**config.mk**
```make
export PLATFORM = asap7
export DESIGN_NAME = mu0_phase_sequencer
export DESIGN_NICKNAME = d
export VERILOG_FILES = /design/src/rtl/mu0_phase_sequencer_pkg.sv /design/src/rtl/mu0_event_counter.sv /design/src/rtl/mu0_phase_sequencer.sv
export SDC_FILE = /design/constraint.sdc
export NUM_CORES = 1
export LEC_CHECK = 0
export ABC_CLOCK_PERIOD_IN_PS = 285
export BUFFER_PORTS_ARGS = -buffer_cell BUFx2_ASAP7_75t_R
export CORE_ASPECT_RATIO = 1.75
export CORE_MARGIN = 1
export CORE_UTILIZATION = 30
export CORNER = BC
export DETAILED_ROUTE_END_ITERATION = 8
export PLACE_DENSITY = 0.48
export SYNTH_ARGS = -nofsm -noshare
export SYNTH_HDL_FRONTEND = slang
export SYNTH_SLANG_ARGS = --single-unit
```
**constraint.sdc**
```tcl
# times in ps, capacitances in fF
create_clock -name clk_i -period 285 [get_ports clk_i]
set_clock_uncertainty 10 [all_clocks]
set_input_delay 14.25 -clock clk_i [delete_from_list [all_inputs] [get_ports clk_i]]
set_output_delay 14.25 -clock clk_i [all_outputs]
set_load 1 [all_outputs]
```
**src/rtl/mu0_phase_sequencer_pkg.sv**
```systemverilog
// Shared encodings for the MU0 phase sequencer: FSM states, opcode constants, phase strobe bundle.
package mu0_phase_sequencer_pkg;

  localparam int unsigned STATE_W = 3;
  localparam int unsigned OP_W    = 4;

  localparam logic [STATE_W-1:0] ST_PAUSE = 3'd0;
  localparam logic [STATE_W-1:0] ST_FETCH = 3'd1;
  localparam logic [STATE_W-1:0] ST_EXEC1 = 3'd2;
  localparam logic [STATE_W-1:0] ST_EXEC2 = 3'd3;
  localparam logic [STATE_W-1:0] ST_HALT  = 3'd4;

  localparam logic [OP_W-1:0] OP_LDA = 4'h0;
  localparam logic [OP_W-1:0] OP_STA = 4'h1;
  localparam logic [OP_W-1:0] OP_ADD = 4'h2;
  localparam logic [OP_W-1:0] OP_SUB = 4'h3;
  localparam logic [OP_W-1:0] OP_JMP = 4'h4;
  localparam logic [OP_W-1:0] OP_JGE = 4'h5;
  localparam logic [OP_W-1:0] OP_JNE = 4'h6;
  localparam logic [OP_W-1:0] OP_STP = 4'h7;
  localparam logic [OP_W-1:0] OP_AND = 4'h8;
  localparam logic [OP_W-1:0] OP_LSL = 4'h9;
  localparam logic [OP_W-1:0] OP_LSR = 4'hA;
  localparam logic [OP_W-1:0] OP_ILLEGAL_MIN = 4'hB;

  typedef struct packed {
    logic fetch;
    logic exec1;
    logic exec2;
  } phase_t;

  // Opcodes above the defined set halt the core with ILLEGAL raised.
  function automatic logic is_illegal(input logic [OP_W-1:0] op);
    return op >= OP_ILLEGAL_MIN;
  endfunction

endpackage

```
**src/rtl/mu0_event_counter.sv**
```systemverilog
// Wrapping event counter with synchronous clear; used for retired-instruction and active-cycle counts.
module mu0_event_counter #(
  parameter int unsigned CNT_W = 16
) (
  input  logic             clk_i,
  input  logic             clr_i,
  input  logic             inc_i,
  output logic [CNT_W-1:0] count_o
);

  logic [CNT_W-1:0] count_q;

  always_ff @(posedge clk_i) begin
    if (clr_i) begin
      count_q <= '0;
    end else if (inc_i) begin
      count_q <= count_q + CNT_W'(1);
    end
  end

  assign count_o = count_q;

endmodule

```
**src/rtl/mu0_phase_sequencer.sv**
```systemverilog
// MU0 phase sequencer: one-hot FETCH/EXEC1/EXEC2 strobes with run/pause, single-step and halt control.
module mu0_phase_sequencer
  import mu0_phase_sequencer_pkg::*;
#(
  parameter int unsigned CNT_W = 16
) (
  input  logic             clk_i,
  input  logic             reset_i,
  input  logic             run_i,
  input  logic             step_req_i,
  input  logic             restart_i,
  input  logic [OP_W-1:0]  op_i,
  input  logic             extra_i,
  output logic             fetch_o,
  output logic             exec1_o,
  output logic             exec2_o,
  output logic             step_ack_o,
  output logic             halted_o,
  output logic             illegal_o,
  output logic [CNT_W-1:0] instr_cnt_o,
  output logic [CNT_W-1:0] cycle_cnt_o
);

  logic [STATE_W-1:0] state_q, state_d;
  phase_t             phase_q, phase_d;
  logic               step_pending_q, step_pending_d;
  logic               step_ack_q, step_ack_d;
  logic               halted_q, halted_d;
  logic               illegal_q, illegal_d;
  logic               boundary_c;
  logic               instr_inc_c;
  logic               cycle_inc_c;

  // Next-state, step bookkeeping and flag updates.
  always_comb begin
    state_d        = state_q;
    step_pending_d = step_pending_q;
    illegal_d      = illegal_q;
    step_ack_d     = 1'b0;
    boundary_c     = 1'b0;
    instr_inc_c    = 1'b0;

    case (state_q)
      ST_PAUSE: begin
        if (run_i) begin
          state_d = ST_FETCH;
        end else if (step_req_i) begin
          state_d        = ST_FETCH;
          step_pending_d = 1'b1;
        end
      end
      ST_FETCH: state_d = ST_EXEC1;
      ST_EXEC1: begin
        if (op_i == OP_STP) begin
          state_d        = ST_HALT;
          instr_inc_c    = 1'b1;
          step_pending_d = 1'b0;
        end else if (is_illegal(op_i)) begin
          state_d        = ST_HALT;
          illegal_d      = 1'b1;
          step_pending_d = 1'b0;
        end else if (extra_i) begin
          state_d = ST_EXEC2;
        end else begin
          boundary_c = 1'b1;
        end
      end
      ST_EXEC2: boundary_c = 1'b1;
      ST_HALT: begin
        if (restart_i) begin
          state_d        = ST_PAUSE;
          illegal_d      = 1'b0;
          step_pending_d = 1'b0;
        end
      end
      default: state_d = ST_PAUSE;
    endcase

    // A pending step wins over RUN so the stepped instruction is always acknowledged.
    if (boundary_c) begin
      instr_inc_c = 1'b1;
      if (step_pending_q) begin
        state_d        = ST_PAUSE;
        step_ack_d     = 1'b1;
        step_pending_d = 1'b0;
      end else if (run_i) begin
        state_d = ST_FETCH;
      end else begin
        state_d = ST_PAUSE;
      end
    end

    phase_d.fetch = (state_d == ST_FETCH);
    phase_d.exec1 = (state_d == ST_EXEC1);
    phase_d.exec2 = (state_d == ST_EXEC2);
    halted_d      = (state_d == ST_HALT);
  end

  assign cycle_inc_c = (state_q == ST_FETCH) || (state_q == ST_EXEC1) || (state_q == ST_EXEC2);

  always_ff @(posedge clk_i) begin
    if (reset_i) begin
      state_q        <= ST_PAUSE;
      phase_q        <= '0;
      step_pending_q <= 1'b0;
      step_ack_q     <= 1'b0;
      halted_q       <= 1'b0;
      illegal_q      <= 1'b0;
    end else begin
      state_q        <= state_d;
      phase_q        <= phase_d;
      step_pending_q <= step_pending_d;
      step_ack_q     <= step_ack_d;
      halted_q       <= halted_d;
      illegal_q      <= illegal_d;
    end
  end

  mu0_event_counter #(.CNT_W(CNT_W)) u_instr_cnt (
    .clk_i   (clk_i),
    .clr_i   (reset_i),
    .inc_i   (instr_inc_c),
    .count_o (instr_cnt_o)
  );

  mu0_event_counter #(.CNT_W(CNT_W)) u_cycle_cnt (
    .clk_i   (clk_i),
    .clr_i   (reset_i),
    .inc_i   (cycle_inc_c),
    .count_o (cycle_cnt_o)
  );

  assign fetch_o    = phase_q.fetch;
  assign exec1_o    = phase_q.exec1;
  assign exec2_o    = phase_q.exec2;
  assign step_ack_o = step_ack_q;
  assign halted_o   = halted_q;
  assign illegal_o  = illegal_q;

endmodule
```
# [Word level (Yosys, flattened, before mapping)]
# Cells that the tools add are included.
# Widths: inputs -> output; s select.
[totals] rom_bits=0 input_bits=10 n_memories=0 regBits=42 ramBits=0 latchBits=0
[classes] n_eq_ne=12 muxes=30 n_lt_le_gt_ge=1 n_div=0 mul=0 reduce_logical=6 shift=0 bitwise=1 add_sub_neg=2
[ops] op="$add 16x1->16 const B" n=2
[ops] op="$mux 3" n=7
[ops] op="$mux 1" n=19
[ops] op="$pmux 3 s5" n=1
[ops] op="$eq 3x2->1 const B" n=4
[ops] op="$eq 3x1->1 const B" n=2
[ops] op="$eq 3x3->1 const B" n=2
[ops] op="$ne 2x2->1 const B" n=3
[ops] op="$eq 4x3->1 const B" n=1
[ops] op="$ge 4x4->1 const B" n=1
[ops] op="$pmux 1 s2" n=2
[ops] op="$reduce_and 4->1" n=1
[ops] op="$logic_not 3->1" n=1
[ops] op="$pmux 1 s3" n=1
[ops] op="$logic_or 1x1->1" n=2
[ops] op="$reduce_bool 2->1" n=1
[ops] op="$reduce_or 2->1" n=1
[ops] op="$not 1->1" n=1

# [Depth between registers and ports, before layout]
# Gate-level depths: netlist of the first run.
[depth] word_depth=6 ltp_mapped=7 depth_no_buf=5

# [Cells and area by module]
# Synthesis of the first run repeated with hierarchy kept, for this count alone.
[hier_totals] hier_cells=259 area_unflattened_um2=32.295
[modules_own_cells] module="mu0_event_counter" seq_area_each_um2=4.666 instances=2 area_per_inst_um2=11.956 cells_each=95
[modules_own_cells] module="mu0_phase_sequencer" seq_area_each_um2=2.624 instances=1 area_per_inst_um2=8.384 cells_each=69

# [Least setup slack after synthesis of the first run]
# OpenSTA, ideal clock, no wires.
[synth_path] path_type="register to register" startpoint="reg u_instr_cnt.count_q[2] (netlist: u_instr_cnt.count_o[2])" endpoint="reg u_instr_cnt.count_q[14] (netlist: u_instr_cnt.count_o[14])" t_arrival_ps=204.8 slack_ps=54.8 path_stages_with_launch=7 period_less_slack_ps=230.2 path_cell_list="DFFHQNx1 OR5x2 OR5x1 BUFx6f OR3x1 OR4x1 NAND2x1"
[synth_between] elab_chain_len=1
[synth_lines] element="start, declared" line="mu0_event_counter.sv:11" source="logic [CNT_W-1:0] count_q;"
[synth_lines] element="start signal, assigned" line="mu0_event_counter.sv:17" source="count_q <= count_q + CNT_W'(1);"
[synth_lines] element="$add 16x1->16" line="mu0_event_counter.sv:17"
# No other way between the ends.
# A chain may end at the register's enable or synchronous reset.

# [Worst setup path in the final report of the first run]
# Same ends and word-level chain as after synthesis.

==> results of run 1 <==
[cells by family after synthesis]
| logic type | count (synthesis) | synth area share [%] |
|---|---|---|
| buffers and inverters | 59 | 10.1 |
| AND/OR/NAND/NOR | 92 | 29.5 |
| XOR/XNOR | 7 | 3.76 |
| AO/OA/AOI/OAI | 43 | 16.7 |
| flip-flops | 41 | 40.0 |
[worst min path at each step]
stage	startpoint	to	slack, ps	cells past startpoint
floorplan	extra_i	state_q[1]$_SDFF_PP0_	11	2
global placement	reset_i	state_q[1]$_SDFF_PP0_	25	2
detailed placement	reset_i	state_q[1]$_SDFF_PP0_	25	2
CTS	op_i[1]	state_q[2]$_SDFF_PP0_	0.7	4
global route	op_i[1]	state_q[2]$_SDFF_PP0_	2	4
finish	op_i[1]	state_q[2]$_SDFF_PP0_	2	4
[per-layer routing]
| metal | GRT usage [%] | up-vias | wire length, µm |
|---|---|---|---|
| M1 | - | 926 | - |
| M2 | 10.1 | 1182 | 220 |
| M3 | 11.8 | 84 | 323 |
| M4 | 2.10 | 28 | 39 |
| M5 | 2.51 | 0 | 27 |
| M6 | 0 | 0 | 0 |
| M7 | 0 | - | 0 |
[critical path: cells and delay by family, from the launching register on]
family	cells	cell delay, ps
flip-flops	1	47
AND/OR/NAND/NOR	5	174
[power breakdown]
group,internal (mW),switching (mW)
Clock,0.0990,0.0779
Combinational,0.0294,0.0340
Sequential,0.227,0.00665
Total,0.355,0.119
[state kept, by name (all words and copies together) (netlist names)]
register,flops
u_cycle_cnt.count_o,16
u_instr_cnt.count_o,16
state_q,3
exec1_o,1
exec2_o,1
fetch_o,1
illegal_o,1
step_ack_o,1
step_pending_q,1
[cell usage after synthesis, types with 4 or more instances]
library cell	instances
AND2x2	9
AND3x1	20
AO21x1	7
AOI21x1	4
BUFx2	6
DFFHQNx1	41
INVx1	48
NAND2x1	7
NOR2x1	9
OA211x2	10
OAI21x1	15
OR2x2	7
OR3x1	15
OR4x1	8
XNOR2x2	7
[final cells by class]
class,count,area (µm²),area share [%]
flip-flops and latches,41,12.0,31.9
repair buffers,62,4.56,12.2
clock buffers,7,1.06,2.84
multi-input cells,142,14.9,39.7
inverters,49,2.16,5.75
clock inverters,1,0.0729,0.194
well taps,96,2.80,7.46
[through the flow]
| stage | util [%] | hold slack [ps] | instance area [µm²] |
|---|---|---|---|
| after floorplan | - | 10.8 | 29.9 |
| after global placement | 36.5 | 25.1 | 35.5 |
| after detailed placement | 36.5 | 25.2 | 35.5 |
| after CTS | 38.6 | 0.695 | 37.5 |
| after global routing | 38.6 | 2.38 | 37.5 |
| final | 38.6 | 1.71 | 37.5 |
==> metrics.csv, run 1 <==
metric,value,unit
outcome,completed,
"commonest non-fill, non-tap cell in the layout",BUFx2,
highest-count cells in the layout ignoring fill and taps,"BUFx2, INVx1, DFFHQNx1",
TritonCTS Buffers,5,
Tmin final,240,ps
leakage power,23.1,nW
worst setup path endpoint,u_instr_cnt.count_o[14]$_SDFFE_PP0P_,
vias per cell,5.58,
final net count,311,
horizontal die dimension,9.54,µm
buffer count from post-CTS setup fixing,0,
most used flip-flop cell after synthesis,DFFHQNx1,
path type of the worst setup path,reg2reg,
Fmax,4.16,GHz
RR Endpoint,u_instr_cnt.count_o[14]$_SDFFE_PP0P_,
layout cell share with drive strength beyond 1,38.1,%
# rows,48,
CTS tree,done,
number of global-route vias before repair,2183,
Post-CTS Hold Fix Bufs,12,
global-route wire length before repair,991,µm
area delta synth->final,25.6,%
wire length per cell after detailed routing,1.53,µm
hold crit path type,in2reg,
clock root buffer master,BUFx4,
cells on worst reg2reg path,5,
Detail Placement HPWL,462,µm
starting density of the core,30.7,%
synthesized area per cell,0.123,µm²
RSZ-0062 raised after global routing,false,
Slew headroom,67.6,%
total power,0.474,mW
"Critical Path, Cell by Cell",OR5x2 -> OR5x1 -> OR3x1 -> OR4x1 -> NAND2x1,
final weighted congestion in routability-driven placement,0.494,
total of fill cells in the finished design,548,
total wire length,610,µm
remaining antenna violation count after routing,0,
Least-Margin Pin Slew,104,ps
number of instances in the synthesized netlist,242,
power density cells,12600,nW/µm²
number of top-level design ports,48,
overall overflow remaining after global route,0,
dominant cell type by area after synthesis,DFFHQNx1,
fin cells,398,
vias post-DR,2220,
CP required,310,ps
setup TNS after final layout,0,ps
timing startpoint of the critical path,u_instr_cnt.count_o[2]$_SDFFE_PP0P_,
Mapped Nets,252,
share of flip-flops with an asynchronous set or reset after synthesis,0,%
maximum buffer depth of the clock tree,2,
GRT Overall Usage,5.47,%
top area cells in the synthesized netlist,"DFFHQNx1, INVx1, AND3x1",
critical register-to-register path startpoint,u_instr_cnt.count_o[2]$_SDFFE_PP0P_,
n_diodes,0,
Setup Viol. Count Final,0,
count of clock tree sinks,41,
"CTS clk-pin slew, worst paths",19,ps
max incr delay on CP,55,ps
floorplan core area,97.3,µm²
area of the die,145,µm²
arrival time reported for the critical path endpoint,265,ps
count of H-tree levels built during CTS,2,
DR DRC count,0,
proportion of netlist area held by the largest area contributor,40.0,%
count of warnings emitted by yosys,1,
maximum number of pins on one net before global-route repair,21,
share of the clock period used by the worst path,84.3,%
clock latency at the later pin of the worst-skew pair,43,ps
post-route worst setup slack,44.8,ps
number of instances resized during post-cts repair,0,
drt first-iter violations,34,
Crit. End Element,flop,
startpoint type of the worst setup path,flop,
post-placement cell count,378,
"flops & latches, synth",41,
Slew Limit Fails,0,
number of buffers inserted by port buffering,47,
"Hold Vio Cnt, Final",0,
setup slack of the worst register-to-register path,45,ps
cell with the biggest individual delay on the critical path,OR5x1,
Setup WS pre-CTS,42.2,ps
maximum VDD drop,0.00483,V
count of TritonRoute iterations in the first routing pass,3,
share of synthesized area occupied by flip-flops and latches,40.0,%
height of the die,15.2,µm
largest fanout of any net on the critical path,9,
reported max-cap violation count,0,
number of distinct standard cells referenced by the synthesized netlist,31,
Syn Std Cell Area,29.9,µm²
(Power assumes the default switching activity.)
==> run 2: changes to the inputs <==
- ABC_CLOCK_PERIOD_IN_PS: 285 -> 220
- PLACE_DENSITY: 0.48 -> 0.5
- clock period: 285 -> 220 ps (I/O delays scaled with it)
==> run 2 against run 1 <==
  * Design area grew 4.9%
  * Routed wire length unchanged
  * Register-to-register slack got worse by 39 ps
  * Global-route usage about the same
==> metrics.csv, run 2 (synthesis results as in run 1) <==
metric,value,unit
overall overflow remaining after global route,0,
count of H-tree levels built during CTS,2,
multi-input gate area in the final layout,14.9,µm²
drt first-iter violations,44,
"Critical Path, Cell by Cell",INVx1 -> AND5x1 -> NOR3x1 -> BUFx3 -> OR3x4 -> AND3x1,
floorplan core area,97.3,µm²
highest-count cells in the layout ignoring fill and taps,"BUFx2, INVx1, DFFHQNx1",
number of global-route vias before repair,2226,
global-route wire length before repair,989,µm
area of the die,145,µm²
vias post-DR,2256,
reported max-cap violation count,0,
hold crit path type,in2reg,
max incr delay on CP,49,ps
post-route cell area,39.4,µm²
horizontal die dimension,9.54,µm
Post-DP Area,37.3,µm²
# rows,48,
outcome,completed,
Least-Margin Pin Slew,56.1,ps
Detail Placement HPWL,472,µm
final net count,331,
DR DRC count,0,
clock latency at the later pin of the worst-skew pair,43,ps
total wire length,610,µm
path type of the worst setup path,reg2reg,
cell with the biggest individual delay on the critical path,DFFHQNx1,
TritonCTS Buffers,5,
power density cells,15800,nW/µm²
starting density of the core,30.7,%
"commonest non-fill, non-tap cell in the layout",BUFx2,
leakage power,26.3,nW
share of the clock period used by the worst path,97.4,%
sequential cell area,12.0,µm²
final weighted congestion in routability-driven placement,0.508,
RSZ-0062 raised after global routing,false,
largest fanout of any net on the critical path,12,
startpoint type of the worst setup path,flop,
maximum number of pins on one net before global-route repair,32,
arrival time reported for the critical path endpoint,246,ps
number of buffers inserted by port buffering,47,
height of the die,15.2,µm
Fmax,4.67,GHz
maximum buffer depth of the clock tree,2,
vias per cell,5.40,
Setup Viol. Count Final,0,
count of clock tree sinks,41,
area delta synth->final,31.8,%
CTS tree,done,
Slew Limit Fails,0,
n_diodes,0,
Tmin final,214,ps
wire length per cell after detailed routing,1.46,µm
setup TNS after final layout,0,ps
remaining antenna violation count after routing,0,
layout cell share with drive strength beyond 1,41.9,%
Slew headroom,82.5,%
maximum VDD drop,0.00414,V
CP required,252,ps
total of fill cells in the finished design,523,
"Hold Vio Cnt, Final",0,
number of top-level design ports,48,
clock root buffer master,BUFx4,
"CTS clk-pin slew, worst paths",20,ps
Crit. End Element,flop,
count of TritonRoute iterations in the first routing pass,3,
GRT Overall Usage,5.47,%
run 2: metal layers:
metal	track usage [%]	routed length [µm]	vias to the layer above
M5	2.48	30	0
M3	11.8	327	82
M6	0	0	0
M1	-	-	966
M7	0	0	-
M4	2.13	38	31
M2	10.1	214	1177
run 2: worst max-delay path, delay by kind of cell, from the launching register on:
kind	cells	cell delay [ps]
DFF	1	49
buffers and inverters	2	50
and+or+nand+nor	4	101
run 2: path summary, 6_finish.rpt:
check                                            start                              endpoint  slack (ps)  depth (start not counted)
setup / recovery                 state_q[1]$_SDFF_PP0_   u_instr_cnt.count_o[9]$_SDFFE_PP0P_           6                          6
hold / removal                                 op_i[0]                illegal_o$_SDFFE_PP0P_           4                          4
setup reg to reg                 state_q[1]$_SDFF_PP0_   u_instr_cnt.count_o[9]$_SDFFE_PP0P_           6                          6
hold reg to reg   u_cycle_cnt.count_o[15]$_SDFFE_PP0P_  u_cycle_cnt.count_o[15]$_SDFFE_PP0P_          38                          2
run 2: cell type report:
type / instances / area share [%]
clock buffer: 6 / 2.41
clock inverter: 2 / 0.445
inverter: 49 / 5.48
multi-input combinational: 142 / 37.9
sequential: 41 / 30.4
tap: 96 / 7.11
timing repair buffer: 82 / 16.3
run 2: repair_timing:
| item | CTS | global route |
|---|---|---|
| hold buffers | 13 | 0 |
| hold endpoints to repair | 12 | 0 |
| setup buffers | 0 | 0 |
| gates resized for setup | 0 | 0 |
run 2: per-stage QoR:
step	power [mW]	hold WS, ps	util, %	instances	setup slack, ps
floorplan	0.372	7.57	-	242	-0.953
global placement	0.397	22.7	38.3	397	7.12
detailed placement	0.397	23.0	38.3	397	5.69
CTS	0.626	2.28	40.5	418	7.71
global route	0.638	2.55	40.5	418	0.948
finish	0.620	3.95	40.5	418	5.72
run 2: where the power goes:
part / leakage [nW] / internal, mW / switching, mW
clock: 0.968 / 0.121 / 0.108
combinational: 18.6 / 0.0438 / 0.0466
sequential: 6.74 / 0.294 / 0.00702
total: 26.3 / 0.459 / 0.162
